[config.mk]
export PLATFORM = ihp-sg13g2
export DESIGN_NAME = fp_cvt_lanes
export DESIGN_NICKNAME = d
export VERILOG_FILES = /design/src/rtl/fp_cvt_lanes_pkg.sv /design/src/rtl/fp_cvt_lanes_lane.sv /design/src/rtl/fp_cvt_lanes.sv
export SDC_FILE = /design/constraint.sdc
export NUM_CORES = 1
export LEC_CHECK = 0
export ABC_CLOCK_PERIOD_IN_PS = 2700
export BUFFER_PORTS_ARGS = -buffer_cell sg13g2_buf_2
export CAP_MARGIN = 25
export CORE_MARGIN = 17
export CORE_UTILIZATION = 50
export DETAILED_ROUTE_END_ITERATION = 16
export PLACE_DENSITY = 0.72
export SYNTH_ARGS = -nofsm -noshare
export SYNTH_HDL_FRONTEND = slang
export SYNTH_SLANG_ARGS = --single-unit
[constraint.sdc]
create_clock -name clk -period 2.7 [get_ports clk]
set_clock_uncertainty 0.2 [all_clocks]
set_input_delay 0.135 -clock clk [delete_from_list [all_inputs] [get_ports clk]]
set_output_delay 0.135 -clock clk [all_outputs]
set_load 0.05 [all_outputs]
[src/rtl/fp_cvt_lanes_pkg.sv]
// Shared types and constants for the BF16/FP32 lane converter.
package fp_cvt_pkg;

  // IEEE exception flags, packed MSB-first as {nv, of, uf, nx}.
  typedef struct packed {
    logic nv;
    logic of;
    logic uf;
    logic nx;
  } fp_flags_t;

  typedef enum logic {
    CVT_BF2F = 1'b0,
    CVT_F2BF = 1'b1
  } cvt_mode_e;

  typedef enum logic {
    RM_RNE = 1'b0,
    RM_RTZ = 1'b1
  } rm_e;

  localparam logic [31:0] QNAN_FP32 = 32'h7FC00000;
  localparam logic [15:0] QNAN_BF16 = 16'h7FC0;

endpackage

[src/rtl/fp_cvt_lanes_lane.sv]
// Single-lane combinational BF16<->FP32 converter with IEEE flags.
module fp_cvt_lane
  import fp_cvt_pkg::*;
#(
  parameter bit FTZ = 1'b0
) (
  input  logic        mode,
  input  logic        rm,
  input  logic [31:0] x,
  output logic [31:0] y,
  output logic [3:0]  flags
);

  fp_flags_t   f;
  logic [7:0]  b_exp;
  logic [6:0]  b_man;
  logic [7:0]  f_exp;
  logic [22:0] f_man;
  logic [15:0] keep;
  logic        g;
  logic        st;
  logic        inc;
  logic [14:0] rnd;

  assign b_exp = x[14:7];
  assign b_man = x[6:0];
  assign f_exp = x[30:23];
  assign f_man = x[22:0];
  assign keep  = x[31:16];
  assign g     = x[15];
  assign st    = |x[14:0];
  // Round-to-nearest-even increments on guard when sticky or the kept LSB is set.
  assign inc   = (rm == RM_RNE) & g & (st | keep[0]);
  // Magnitude add; a mantissa carry ripples into the exponent field by itself.
  assign rnd   = keep[14:0] + {14'b0, inc};

  assign flags = f;

  // Select the converted value and flags for the requested direction.
  always_comb begin
    y = '0;
    f = '0;
    if (mode == CVT_BF2F) begin
      if (b_exp == 8'hFF && b_man != 7'd0) begin
        y    = QNAN_FP32;
        f.nv = ~b_man[6];
      end else if (FTZ && b_exp == 8'h00 && b_man != 7'd0) begin
        y    = {x[15], 31'b0};
        f.uf = 1'b1;
      end else begin
        y = {x[15:0], 16'h0000};
      end
    end else begin
      if (f_exp == 8'hFF && f_man != 23'd0) begin
        y    = {16'h0000, QNAN_BF16};
        f.nv = ~f_man[22];
      end else if (f_exp == 8'hFF) begin
        y = {16'h0000, keep};
      end else if (FTZ && f_exp == 8'h00 && f_man != 23'd0) begin
        y    = {16'h0000, x[31], 15'b0};
        f.uf = 1'b1;
      end else begin
        f.nx = g | st;
        if (rnd[14:7] == 8'hFF) begin
          // Finite input rounded past the largest normal.
          f.of = 1'b1;
          y    = {16'h0000, x[31], (rm == RM_RTZ) ? 15'h7F7F : 15'h7F80};
        end else begin
          f.uf = (rnd[14:7] == 8'h00) && (x[30:0] != 31'd0) && (g | st);
          y    = {16'h0000, x[31], rnd};
        end
      end
    end
  end

endmodule

[src/rtl/fp_cvt_lanes.sv]
// Multi-lane pipelined BF16/FP32 converter: S1 holds converted results,
// S2 is the output register, fpcsr accumulates sticky flags.
//
// Handshake: a beat transfers on a port when valid & ready are both high at
// the rising clock edge. valid never depends on ready; once out_valid is high
// out_data/out_flags hold until out_ready accepts them. in_ready is a
// combinational chain from out_ready so a full pipe still moves 1 beat/cycle.
module fp_cvt_lanes
  import fp_cvt_pkg::*;
#(
  parameter int LANES = 4,
  parameter bit FTZ   = 1'b0
) (
  input  logic                 clk,
  input  logic                 reset_n,
  input  logic                 in_valid,
  output logic                 in_ready,
  input  logic                 in_mode,
  input  logic                 in_rm,
  input  logic [LANES-1:0]     in_lane_en,
  input  logic [32*LANES-1:0]  in_data,
  output logic                 out_valid,
  input  logic                 out_ready,
  output logic [32*LANES-1:0]  out_data,
  output logic [3:0]           out_flags,
  output logic [3:0]           fpcsr,
  input  logic                 fpcsr_clr
);

  logic [LANES-1:0][31:0] lane_y;
  logic [LANES-1:0][3:0]  lane_f;
  logic [32*LANES-1:0]    cvt_data;
  logic [3:0]             beat_flags;

  logic                   s1_v;
  logic [32*LANES-1:0]    s1_data;
  logic [3:0]             s1_flags;
  logic                   s2_load;
  logic                   s1_load;

  for (genvar i = 0; i < LANES; i++) begin : g_lane
    fp_cvt_lane #(.FTZ(FTZ)) u_lane (
      .mode  (in_mode),
      .rm    (in_rm),
      .x     (in_data[32*i +: 32]),
      .y     (lane_y[i]),
      .flags (lane_f[i])
    );
  end

  // Mask disabled lanes to zero and OR the enabled lanes' flags.
  always_comb begin
    cvt_data   = '0;
    beat_flags = '0;
    for (int i = 0; i < LANES; i++) begin
      if (in_lane_en[i]) begin
        cvt_data[32*i +: 32] = lane_y[i];
        beat_flags           = beat_flags | lane_f[i];
      end
    end
  end

  assign s2_load  = !out_valid || out_ready;
  assign s1_load  = !s1_v || s2_load;
  assign in_ready = s1_load;

  // S1: capture the converted beat whenever the stage can advance.
  always_ff @(posedge clk or negedge reset_n) begin
    if (!reset_n) begin
      s1_v     <= 1'b0;
      s1_data  <= '0;
      s1_flags <= '0;
    end else if (s1_load) begin
      s1_v <= in_valid;
      if (in_valid) begin
        s1_data  <= cvt_data;
        s1_flags <= beat_flags;
      end
    end
  end

  // S2: output register, held while the consumer stalls.
  always_ff @(posedge clk or negedge reset_n) begin
    if (!reset_n) begin
      out_valid <= 1'b0;
      out_data  <= '0;
      out_flags <= '0;
    end else if (s2_load) begin
      out_valid <= s1_v;
      if (s1_v) begin
        out_data  <= s1_data;
        out_flags <= s1_flags;
      end
    end
  end

  // Sticky flags: a beat's flags survive a clear issued in the same cycle.
  always_ff @(posedge clk or negedge reset_n) begin
    if (!reset_n) begin
      fpcsr <= '0;
    end else if (s2_load && s1_v) begin
      fpcsr <= (fpcsr_clr ? 4'b0000 : fpcsr) | s1_flags;
    end else if (fpcsr_clr) begin
      fpcsr <= '0;
    end
  end

endmodule

=== Word-level counts from Yosys, hierarchy flattened ===
Cells that the tools add are included.

* Equal/unequal tests: 12
* Bitwise logic cells: 29
* Add/sub/neg operators: 4
* Mux-type cells: 63
* Reduce and logical (&&, ||, !) cells: 43

{| class="wikitable"
|+ Operator list
! operator !! number
|-
| $mux W32 || 12
|-
| $reduce_bool A31 Y1 || 4
|-
| $mux W15 || 8
|-
| $eq A8 B8 Y1 const B || 12
|-
| $reduce_bool A23 Y1 || 4
|-
| $mux W16 || 4
|-
| $add A15 B1 Y15 || 4
|-
| $reduce_or A15 Y1 || 4
|-
| $mux W3 || 12
|-
| $logic_not A8 Y1 || 4
|-
| $reduce_bool A7 Y1 || 4
|-
| $mux W4 || 6
|-
| $mux W1 || 20
|-
| $logic_and A1 B1 Y1 || 17
|-
| $or A4 B4 Y4 || 4
|-
| $not A1 Y1 || 9
|-
| $and A1 B1 Y1 || 8
|-
| $mux W8 || 1
|-
| $or A1 B1 Y1 || 8
|-
| $reduce_and A2 Y1 || 2
|-
| $logic_not A1 Y1 || 2
|-
| $logic_or A1 B1 Y1 || 2
|}

* Flip-flop bits (word level): 270
* Output and inout port bits: 138
* Bits of input ports: 139
* Word-level logic and storage cells: 158

=== Longest topological paths before layout ===
Gate-level depths: netlist of run 1.

* Depth in word-level cells: 18
* Mapped depth: 9
* Depth with buffers taken out: 6

=== By module ===
A second synthesis of run 1 with hierarchy kept.

* Cells, all modules: 1232
* Area, all modules: 25227.1 µm²

{| class="wikitable"
|+ By module, submodules not included
! module !! seq. area each (µm²) !! cells an instance !! area each (µm²) !! instances
|-
| fp_cvt_lanes || 13227.0 || 739 || 20389.9 || 1
|-
| fp_cvt_lane at g_lane[1].u_lane ... || 0.0 || 122 || 1195.7 || 3
|-
| fp_cvt_lane at g_lane[0].u_lane || 0.0 || 127 || 1250.1 || 1
|}

=== Least setup slack after synthesis of run 1 ===
No wires, ideal clock.

* Path kind: reg-to-reg
* From: register out_valid
* To: register s1_data[107]
* Stages on the path, launching flop included: 8
* Setup slack: 1079 ps
* Setup time: 117 ps
* Buffers on the path: 4
* Data required time: 2383 ps
* Arrival: 1305 ps
* Clock period less this slack: 1621 ps
* Cells stage by stage: dfrbpq_1 nand3b_1 buf_1 nand2_1 buf_4 buf_2 buf_2 a21o_1

* Word-level cells in the longest chain between the ends: 4

{| class="wikitable"
|+ Ends and longest elaborated chain
! element !! line !! RTL
|-
| start: declaration || fp_cvt_lanes.sv:22 || <nowiki>output logic out_valid,</nowiki>
|-
| start signal: assignment || fp_cvt_lanes.sv:89 || <nowiki>out_valid <= s1_v;</nowiki>
|-
| $logic_not A1 Y1 || fp_cvt_lanes.sv:63 || <nowiki>assign s2_load = !out_valid || out_ready;</nowiki>
|-
| $logic_or A1 B1 Y1 || fp_cvt_lanes.sv:63 ||
|-
| $logic_or A1 B1 Y1 || fp_cvt_lanes.sv:64 || <nowiki>assign s1_load = !s1_v || s2_load;</nowiki>
|-
| net in_ready || fp_cvt_lanes.sv:17 || <nowiki>output logic in_ready,</nowiki>
|-
| $reduce_and A2 Y1 (no source line) || - ||
|-
| end signal: assignment || fp_cvt_lanes.sv:76 || <nowiki>s1_data <= cvt_data;</nowiki>
|-
| end: declaration || fp_cvt_lanes.sv:36 || <nowiki>logic [32*LANES-1:0] s1_data;</nowiki>
|}

The timed path passes the listed nets, and every way through them passes these cells.
A chain may end at the register's enable or synchronous reset.

=== Worst setup path after layout of run 1 ===
* From: input in_data[16]
* To: register s1_data[12]

* Word-level cells in the longest chain between the ends: 9
* Elaborated cells between the ends (all ways): 11
* Classes of those cells: 1 x add/sub; 1 x eq/ne; 5 x mux; 2 x bitwise; 2 x reduce/logical

{| class="wikitable"
|+ Ends and longest elaborated chain
! element !! line !! RTL
|-
| start: declaration || fp_cvt_lanes.sv:21 || <nowiki>input logic [32*LANES-1:0] in_data,</nowiki>
|-
| $or A1 B1 Y1 || fp_cvt_lanes_lane.sv:33 || <nowiki>assign inc = (rm == RM_RNE) & g & (st | keep[0]);</nowiki>
|-
| $and A1 B1 Y1 || fp_cvt_lanes_lane.sv:33 ||
|-
| $add A15 B1 Y15 || fp_cvt_lanes_lane.sv:35 || <nowiki>assign rnd = keep[14:0] + {14'b0, inc};</nowiki>
|-
| $eq A8 B8 Y1 || fp_cvt_lanes_lane.sv:64 || <nowiki>if (rnd[14:7] == 8'hFF) begin</nowiki>
|-
| $mux W15 || fp_cvt_lanes_lane.sv:64 ||
|-
| $mux W15 || fp_cvt_lanes_lane.sv:57 || <nowiki>end else if (f_exp == 8'hFF) begin</nowiki>
|-
| $mux W16 (*) || fp_cvt_lanes_lane.sv:54 || <nowiki>if (f_exp == 8'hFF && f_man != 23'd0) begin</nowiki>
|-
| $mux W32 (*) || fp_cvt_lanes_lane.sv:43 || <nowiki>if (mode == CVT_BF2F) begin</nowiki>
|-
| $mux W32 (*) || fp_cvt_lanes.sv:56 || <nowiki>if (in_lane_en[i]) begin</nowiki>
|}

Mark *: on every way between the ends. The rest lies on a longest branch, timed or not.

==> results.toml, run 1 <==
[layout]
final_common_cell = "buf_2"
syn2layout_area_growth_pct = 33.1
diodes = 0
fill_cells = 1924
final_cells = 1691
stdcell_area_um2 = 29900
final_nets = 1825
drive_gt1_share_pct = 20.5
layout.cells.most_common_list = "buf_2 (278), dfrbpq_1 (270), dlygate4sd3_1 (162)"

[critical_path]
crit_chain = "dlygate4sd3_1, buf_2, nand3b_1, nor4_2, nand4_1, mux2_1, dlygate4sd3_1, a22oi_1, dlygate4sd3_1, inv_1"
max_stage_delay_ps = 390
start_kind = "input pin"
path_max_fanout = 6
crit_required_ps = 2690
crit_path_top_delay_cell = "dlygate4sd3_1"
crit_arrival_ps = 2510
r2r_slack_ps = 490
crit_top_cell = "dlygate4sd3_1"
crit_path_end_kind = "register"
critPathKind = "input pin to register"

[power]
switching_power_mw = 2.27
power_frac_seq_pct = 54.5
p_int_mw = 8.94
p_per_area_nw_per_um2 = 374
power_frac_clock_pct = 32.0
switching_share_pct = 20.3
p_leak_nw = 1140
peakVddDrop_v = 0.00393
combPwrFrac_pct = 13.5

[global_route]
grtUsageTotal_pct = 11.5
grt_start_max_net_pins = 9
grt_pass1_vias = 10900
grt_first_pass_wirelength_um = 81000
antenna_found_initial = 0
grt.overflow.total = 0

[placement]
place.gp.congestion = 0.567
dp.cells = 1479
dp_hpwl_um = 40000
post_dp_cell_area_um2 = 25300
port_buffers = 276
pre_cts_ws_ps = 650

[timing]
slew_headroom_pct = 82.9
totalNegativeSetupSlack_ps = 0
setup_slack_ps = 185
tightest_slew_ps = 429
finalCriticalPeriod_ps = 2520
final_max_slew_viol_count = 0
rsz0062_at_grt = "no"
fmax_mhz = 398
drv_fanout = 0
finalCritPeriodShare_pct = 93.2
hold_viol_final = 0
setup_viol_count_final = 0

[synth]
synth_top_cell_area_share_pct = 58.8
synth_comb_area_leader = "simple AND/OR/NAND/NOR gates"
synthMuxAreaShare_pct = 9.52
synth-compound-area-share_pct = 8.97
syn_nets = 1292
synthXorXnorAreaFrac_pct = 2.97
synth-seq-area-share_pct = 58.8
synth.largest_area_cell = "dfrbpq_1"
syn_avg_cell_area_um2 = 19.5
synthFlopType = "dfrbpq_1"
syn-instance-count = 1153
ys_seq_elements = 270
synth_cell_types = 34
ys_warn_count = 1
netlist_area_um2 = 22500
synth.area.top_cells = "dfrbpq_1 (59%), mux2_1 (9.5%), o21ai_1 (4.8%)"
synth_simple_gate_area_share_pct = 14.7

[cts]
cts.sinks = 270
post_cts_resized = 0
insertion_delay_ps = 310
cts_root_buffer = "buf_8"
cts_max_level = 3
cts_tree = "built"
clk_pin_slew_worst_paths_ps = 30
cts-root-to-sink-buffers = 3
numCtsBuffers = 43

[routing]
drc = 0
wl_per_cell_um = 32.1
ant_nets = 0
drt-pass1-iter-count = 5
vias = 10600
wl_um = 54200
drtIter0Drc = 710
vias_per_cell = 6.26

[run]
drv_cap = 0

[floorplanning]
initial_core_util_pct = 51.1
die_height_um = 246
dieArea_um2 = 60500
io_pins = 277
nWellTaps = 0
fp.dieW_um = 246
core_um2 = 44000
num_rows = 55

[outcome]
outcome = "finished, final reports clean"

[worst_hold_path]
hp-class = "input pin to register"
==> state kept, by name, indices dropped and copies added (netlist names) <==
signal / count
fpcsr: 4
out_data: 128
out_flags: 4
out_valid: 1
s1_data: 128
s1_flags: 4
s1_v: 1
==> critical path, delay by kind of cell <==
kind | cells | cell delay (ps)
AO/OA/AOI/OAI | 1 | 70
buffers and inverters | 5 | 1280
multiplexers | 1 | 150
AND/OR/NAND/NOR | 3 | 880
==> kinds of logic (layout without fill, tap and decap cells) <==
| logic type | after synthesis | after routing |
|---|---|---|
| buffers and inverters | 161 | 699 |
| and+or+nand+nor | 352 | 352 |
| muxes | 118 | 118 |
| DFF | 270 | 270 |
| xor gates and xnor gates | 46 | 46 |
| AOI/OAI and AO/OA | 206 | 206 |
==> path summary, 6_finish.rpt <==
| kind | startpoint | endpoint | depth (start not counted) |
|---|---|---|---|
| setup / recovery | in_data[16] | s1_data[12]$_DFFE_PN0P_ | 10 |
| hold / removal | in_data[92] | s1_data[76]$_DFFE_PN0P_ | 4 |
| setup reg to reg | s1_v$_DFFE_PN0P_ | s1_data[15]$_DFFE_PN0P_ | 7 |
| hold reg to reg | out_data[60]$_DFFE_PN0P_ | out_data[60]$_DFFE_PN0P_ | 2 |
| max in group asynchronous | reset_n | out_data[90]$_DFFE_PN0P_ | 6 |
| min in group asynchronous | reset_n | out_data[44]$_DFFE_PN0P_ | 2 |
==> cells in the mapped netlist (3+ instances only) <==
cell type	count
nand3b_1	11
or3_1	3
xnor2_1	25
and2_1	18
buf_1	45
buf_4	7
inv_1	88
nand3_1	55
nor4_1	34
nor3_1	25
a21oi_1	30
nand2b_1	11
and3_1	7
nand4_1	33
xor2_1	21
mux2_1	118
buf_2	19
nor2_1	25
a21o_1	21
a22oi_1	34
o21ai_1	119
nor4_2	6
nand2_1	101
dfrbpq_1	270
nor2b_1	9
nor3_2	5
==> stage by stage <==
| stage | hold WS [ps] | total power [mW] | utilization, % |
|---|---|---|---|
| global placement | 70.9 | 7.47 | 57.4 |
| detailed placement | 74.9 | 7.49 | 57.4 |
| global route | 16.6 | 11.5 | 68.0 |
| CTS | 2.13 | 11.2 | 68.0 |
| finish | 24.7 | 11.2 | 68.0 |
| floorplan | 16.8 | 6.95 | - |
==> cell type report <==
cell class / instances / area [µm²] / area share, %
clock buffer: 49 / 2030 / 6.77
clock inverter: 1 / 7.26 / 0.0242
inverter: 88 / 479 / 1.60
multi-input combinational: 722 / 8130 / 27.2
sequential: 270 / 13200 / 44.2
timing repair buffer: 561 / 6060 / 20.3
==> metal layers <==
metal   part of all wire [%]  up-vias  wire length, µm  GRT usage (%)
Metal3                    44      314            23700           18.0
Metal1                     -     5305                -              -
Metal2                    52     4970            28200           28.6
Metal5                     0        -                0              0
Metal4                   4.2        0             2300          0.623
==> what timing repair did <==
item | in CTS | in global routing
hold buffers | 162 | 0
setup buffers | 0 | 0
endpoints found under the hold margin | 134 | 0
==> power by group through the flow <==
stage	clock [mW]	combinational [mW]	sequential, mW
finish	3.59	1.51	6.11
detailed placement	0	1.35	6.15
global route	3.75	1.60	6.14
CTS	3.61	1.50	6.11
floorplan	0	0.425	6.52
global placement	0	1.33	6.14
Note: power is estimated with default switching activity, not from simulation.
==> run 2, diff against run 1 <==
ABC_AREA = 1   (was unset)
==> results.toml, run 2 <==
[outcome]
outcome = "finished, final reports clean"

[synth]
syn_avg_cell_area_um2 = 16.7
synth-seq-area-share_pct = 58.4
synth-compound-area-share_pct = 10.2
ys_seq_elements = 270
synth.largest_area_cell = "dfrbpq_1"
synth_cell_types = 31
synth.area.top_cells = "dfrbpq_1 (58%), o21ai_1 (9.0%), nand2_1 (7.7%)"
syn-instance-count = 1354
netlist_area_um2 = 22700
synthMuxAreaShare_pct = 4.72
ys_warn_count = 1
synth_top_cell_area_share_pct = 58.4
syn_nets = 1493
synthTopCellsByCount = "dfrbpq_1 (270), nand2_1 (239), o21ai_1 (225), inv_1 (206), mux2_1 (59)"
synth_comb_area_leader = "simple AND/OR/NAND/NOR gates"
synth_most_common_cell = "dfrbpq_1"
synth_simple_gate_area_share_pct = 18.5
synthFlopType = "dfrbpq_1"
synthXorXnorAreaFrac_pct = 1.09

[power]
total_power_mw = 11.6
p_leak_nw = 1110
peakVddDrop_v = 0.0107
p_per_area_nw_per_um2 = 386

[global_route]
grtUsageTotal_pct = 11.8
grt_pass1_vias = 11700
grt_first_pass_wirelength_um = 83700
antenna_found_initial = 0
grt_start_max_net_pins = 9
grt.overflow.total = 0

[placement]
place.gp.congestion = 0.566
dp_hpwl_um = 41600
dp.cells = 1692
port_buffers = 276

[floorplanning]
die_height_um = 247
dieArea_um2 = 60900
fp.dieW_um = 247
io_pins = 277
core_um2 = 44100
nWellTaps = 0
initial_core_util_pct = 51.4
num_rows = 55

[cts]
insertion_delay_ps = 310
numCtsBuffers = 43
clk_pin_slew_worst_paths_ps = 30
cts_tree = "built"
cts_max_level = 3
cts.sinks = 270
cts_root_buffer = "buf_8"
cts-root-to-sink-buffers = 3

[critical_path]
crit_path_end_kind = "register"
start_kind = "input pin"
critPathKind = "input pin to register"
path_max_fanout = 7
r2r_slack_ps = 620
crit_arrival_ps = 2670
crit_required_ps = 2680
r2r_cells = 9
timing.rr.start = "out_valid$_DFFE_PN0P_"
r2r-end = "s1_data[4]$_DFFE_PN0P_"

[worst_hold_path]
hold_depth = 5
hp-class = "input pin to register"
hold_end = "s1_data[78]$_DFFE_PN0P_"
holdCritStartpoint = "in_lane_en[2]"

[routing]
wl_per_cell_um = 29.3
vias = 11400
drc = 0
wl_um = 55700
vias_per_cell = 6.00
drtIter0Drc = 663
ant_nets = 0
drt-pass1-iter-count = 5

[timing]
rsz0062_at_grt = "yes"
drv_fanout = 0
fmax_mhz = 372
hold_viol_final = 0
finalCriticalPeriod_ps = 2690
tightest_slew_ps = 619
finalCritPeriodShare_pct = 99.5
setup_viol_count_final = 0
final_max_slew_viol_count = 0
totalNegativeSetupSlack_ps = 0
slew_headroom_pct = 75.3

[layout]
drive_gt1_share_pct = 19.6
final_cells = 1903
syn2layout_area_growth_pct = 33.1
diodes = 0
final_nets = 2037
layout.cells.most_common_list = "buf_2 (287), dfrbpq_1 (270), nand2_1 (239)"
final_common_cell = "buf_2"
reg.largest.list = "out_data (128), s1_data (128)"

[run]
drv_cap = 0
-- run 2: changes by cell type in the layout (fill, tap and decap cells not counted), sizes merged, moves of 17 or more --
| cell | previous run | this run |
|---|---|---|
| a21oi | 30 | 13 |
| a22oi | 34 | 2 |
| inv | 89 | 209 |
| mux2 | 118 | 59 |
| nand2 | 103 | 248 |
| nor2 | 26 | 67 |
| nor4 | 40 | 22 |
| o21ai | 119 | 225 |
-- run 2: cell type report --
cell class	instances	area, µm²
fill	2027	14000
clock inverter	1	7.26
sequential	270	13200
multi-input combinational	822	7830
inverter	208	1160
clock buffer	49	2030
timing repair buffer	553	5900
-- run 2: repair_timing --
item / 4_1_cts / 5_1_grt
gates resized for setup: 0 / 4
setup buffers: 0 / 12
hold buffers: 149 / 0
setup endpoints to repair: 0 / 12
hold endpoints to repair: 125 / 0
-- run 2: critical path: stages --
cell and delay [ps]:
buf_2 150, inv_16 50, nand3_1 120, nor2b_2 130, nand2_2 90, nor2b_2 100, nand3_1 130, buf_4 120
nor2_2 120, nand3b_1 150, nand2_1 110, nor3_2 60, inv_1 60, nor2_2 50, nor2_2 140, nand2_1 80
dlygate4sd3_1 390, a22oi_1 90, dlygate4sd3_1 390
-- run 2: power by group --
part	total, mW	switching, mW	internal [mW]
registers	6.25	0.169	6.08
logic	1.80	1.17	0.623
clock network	3.59	1.20	2.39
-- run 2: kinds of logic after synthesis --
| logic type | Yosys count |
|---|---|
| muxes | 59 |
| DFF | 270 |
| xor gates and xnor gates | 17 |
| and+or+nand+nor | 495 |
| buffers and inverters | 262 |
| AOI/OAI and AO/OA | 251 |
-- run 2: per-stage QoR --
step                      utilization (%)  worst slack, ps  hold slack (ps)  cell area (µm²)
final                                68.4             13.1             35.7            30200
after global routing                 68.4            -44.5             25.0            30200
after CTS                            68.1             18.7             4.75            30000
after detailed placement             58.0              316             81.8            25600
after global placement               58.0              398             78.2            25600
after floorplan                         -              793             16.8            22700
-- run 2: routing by layer --
metal   wire [µm]  share of wire [%]  up-vias  track usage [%]
Metal1          -                  -     5736                -
Metal2      28200                 51     5315             29.1
Metal3      24300                 44      357             18.1
Metal4       3270                5.9        2             1.26
Metal5          1             0.0018        -                0
-- run 2: worst max path at each step --
stage,start,endpoint,depth (start not counted)
final,in_rm,s1_data[38]$_DFFE_PN0P_,19
after global routing,in_rm,s1_data[38]$_DFFE_PN0P_,20
after CTS,in_rm,s1_data[38]$_DFFE_PN0P_,19
after detailed placement,in_rm,s1_data[7]$_DFFE_PN0P_,16
after global placement,in_rm,s1_data[7]$_DFFE_PN0P_,16
after floorplan,out_valid$_DFFE_PN0P_,s1_data[109]$_DFFE_PN0P_,8
==> run 3, diff against run 2 <==
--- a/config.mk
+++ b/config.mk
@@ -11,7 +11,7 @@
 export CAP_MARGIN = 25
 export CORE_MARGIN = 17
-export CORE_UTILIZATION = 50
+export CORE_UTILIZATION = 40
 export DETAILED_ROUTE_END_ITERATION = 16
-export PLACE_DENSITY = 0.72
+export PLACE_DENSITY = 0.59
 export SYNTH_ARGS = -nofsm -noshare
 export SYNTH_HDL_FRONTEND = slang
==> constraint.sdc (replaced) <==
create_clock -name clk -period 2.7 [get_ports clk]
set_clock_uncertainty 0.2 [all_clocks]
set_input_delay 0.54 -clock clk [delete_from_list [all_inputs] [get_ports clk]]
set_output_delay 0.54 -clock clk [all_outputs]
set_load 0.05 [all_outputs]
==> results.toml, run 3 (synthesis results as in run 2) <==
[power]
switching_power_mw = 2.51
power_frac_seq_pct = 54.3
switching_share_pct = 21.8
power_frac_clock_pct = 31.3
combPwrFrac_pct = 14.4
p_leak_nw = 1900
total_power_mw = 11.5
p_per_area_nw_per_um2 = 414
peakVddDrop_v = 0.0176
p_int_mw = 8.99

[timing]
finalCriticalPeriod_ps = 2290
setup_viol_count_final = 0
final_max_slew_viol_count = 0
fmax_mhz = 437
tightest_slew_ps = 436
hold_viol_final = 0
rsz0062_at_grt = "no"
setup_slack_ps = 410
finalCritPeriodShare_pct = 84.8
totalNegativeSetupSlack_ps = 0
slew_headroom_pct = 82.6
drv_fanout = 0

[critical_path]
crit_path_end_kind = "register"
r2r-end = "s1_data[15]$_DFFE_PN0P_"
r2r_slack_ps = 1010
crit_arrival_ps = 2280
critPathKind = "input pin to register"
crit_required_ps = 2690
start_kind = "input pin"
timing.rr.start = "out_valid$_DFFE_PN0P_"
r2r_cells = 9
path_max_fanout = 7

[routing]
drt-pass1-iter-count = 5
wl_um = 53000
vias = 10300
drc = 0
vias_per_cell = 5.84
wl_per_cell_um = 30.1
drtIter0Drc = 416
ant_nets = 0

[floorplanning]
io_pins = 277
fp.dieW_um = 272
dieArea_um2 = 74000
initial_core_util_pct = 40.7
nWellTaps = 0
core_um2 = 55700
die_height_um = 272
num_rows = 62

[cts]
post_cts_resized = 0
cts-root-to-sink-buffers = 3
insertion_delay_ps = 310
cts.sinks = 270
numCtsBuffers = 43
cts_root_buffer = "buf_8"
clk_pin_slew_worst_paths_ps = 30
hold_buffers = 0
post-cts-setup-buffers = 0
cts_tree = "built"
cts_max_level = 3

[layout]
final_common_cell = "buf_2"
final_nets = 1893
syn2layout_area_growth_pct = 22.7
stdcell_area_um2 = 27800
reg.largest.list = "out_data (128), s1_data (128)"
layout.cells.most_common_list = "buf_2 (288), dfrbpq_1 (270), nand2_1 (239)"
final_cells = 1759
drive_gt1_share_pct = 21.3
diodes = 0

[global_route]
grtUsageTotal_pct = 9.12
grt.overflow.total = 0
grt_start_max_net_pins = 9
grt_first_pass_wirelength_um = 78200
antenna_found_initial = 0
grt_pass1_vias = 11000

[run]
drv_cap = 0

[placement]
dp.cells = 1709
pre_cts_ws_ps = 110
port_buffers = 276
post_dp_cell_area_um2 = 25800
dp_hpwl_um = 43500
place.gp.congestion = 0.561

[outcome]
outcome = "finished, final reports clean"

[worst_hold_path]
holdCritStartpoint = "s1_data[19]$_DFFE_PN0P_"
hold_depth = 2
hold_end = "s1_data[19]$_DFFE_PN0P_"
hp-class = "register to register"
## run 3: changes by cell type in the layout (fill, tap and decap cells not counted), moves of 2 or more
| cell | previous run | this run |
|---|---|---|
| nor2b_2 | 5 | 3 |
| dlygate4sd3_1 | 149 | 0 |
| buf_8 | 9 | 12 |
| nor2b_1 | 3 | 5 |
## run 3: worst max-delay path, cell delays in order
cell     delay, ps
buf_2          110
inv_16          50
nand3_1        110
nor2_1         120
nand2_2         80
nor2_1         110
nand3_1        110
nor2b_1        270
nand2_2        120
xor2_1         140
nor2_1          80
nand2_1         70
nor2_2         110
nand3_1        120
o21ai_1         70
nor2_1          50
nand2_1         40
## run 3: cell type report
| type | count | area (µm²) |
|---|---|---|
| Clock buffer | 49 | 2030 |
| Clock inverter | 1 | 7.26 |
| Fill cell | 3225 | 27900 |
| Inverter | 208 | 1160 |
| Multi-Input combinational cell | 822 | 7820 |
| Sequential cell | 270 | 13200 |
| Timing Repair Buffer | 409 | 3560 |
## run 3: worst max path at each step
stage / start / endpoint / slack, ps / cells past startpoint
final: in_rm / s1_flags[2]$_DFFE_PN0P_ / 410 / 17
after global routing: in_rm / s1_data[0]$_DFFE_PN0P_ / 210 / 13
after CTS: in_rm / s1_data[0]$_DFFE_PN0P_ / 440 / 13
after detailed placement: in_rm / s1_data[0]$_DFFE_PN0P_ / 110 / 13
after global placement: in_rm / s1_flags[2]$_DFFE_PN0P_ / 140 / 17
after floorplan: in_rm / s1_data[7]$_DFFE_PN0P_ / 440 / 16
## run 3: per-stage QoR
step / hold slack (ps) / util [%]
final: 86.7 / 49.9
after global routing: 98.3 / 49.9
after CTS: 89.1 / 49.9
after detailed placement: 80.5 / 46.3
after global placement: 78.2 / 46.3
after floorplan: 67.5 / -
## run 3: power by group through the flow
| stage | combinational (mW) | sequential (mW) | clock (mW) |
|---|---|---|---|
| 2_1_floorplan | 0.500 | 6.79 | 0 |
| 3_3_place_gp | 1.67 | 6.28 | 0 |
| 3_5_place_dp | 1.68 | 6.29 | 0 |
| 4_1_cts | 1.68 | 6.25 | 3.63 |
| 5_1_grt | 1.79 | 6.28 | 3.77 |
| 6_report | 1.66 | 6.24 | 3.60 |
## run 3: per-layer routing
metal,global-route usage [%],wire [µm],share of wire (%)
Metal4,0.405,1390,2.6
Metal2,20.7,26400,50
Metal3,15.8,25100,47
Metal5,0,0,0
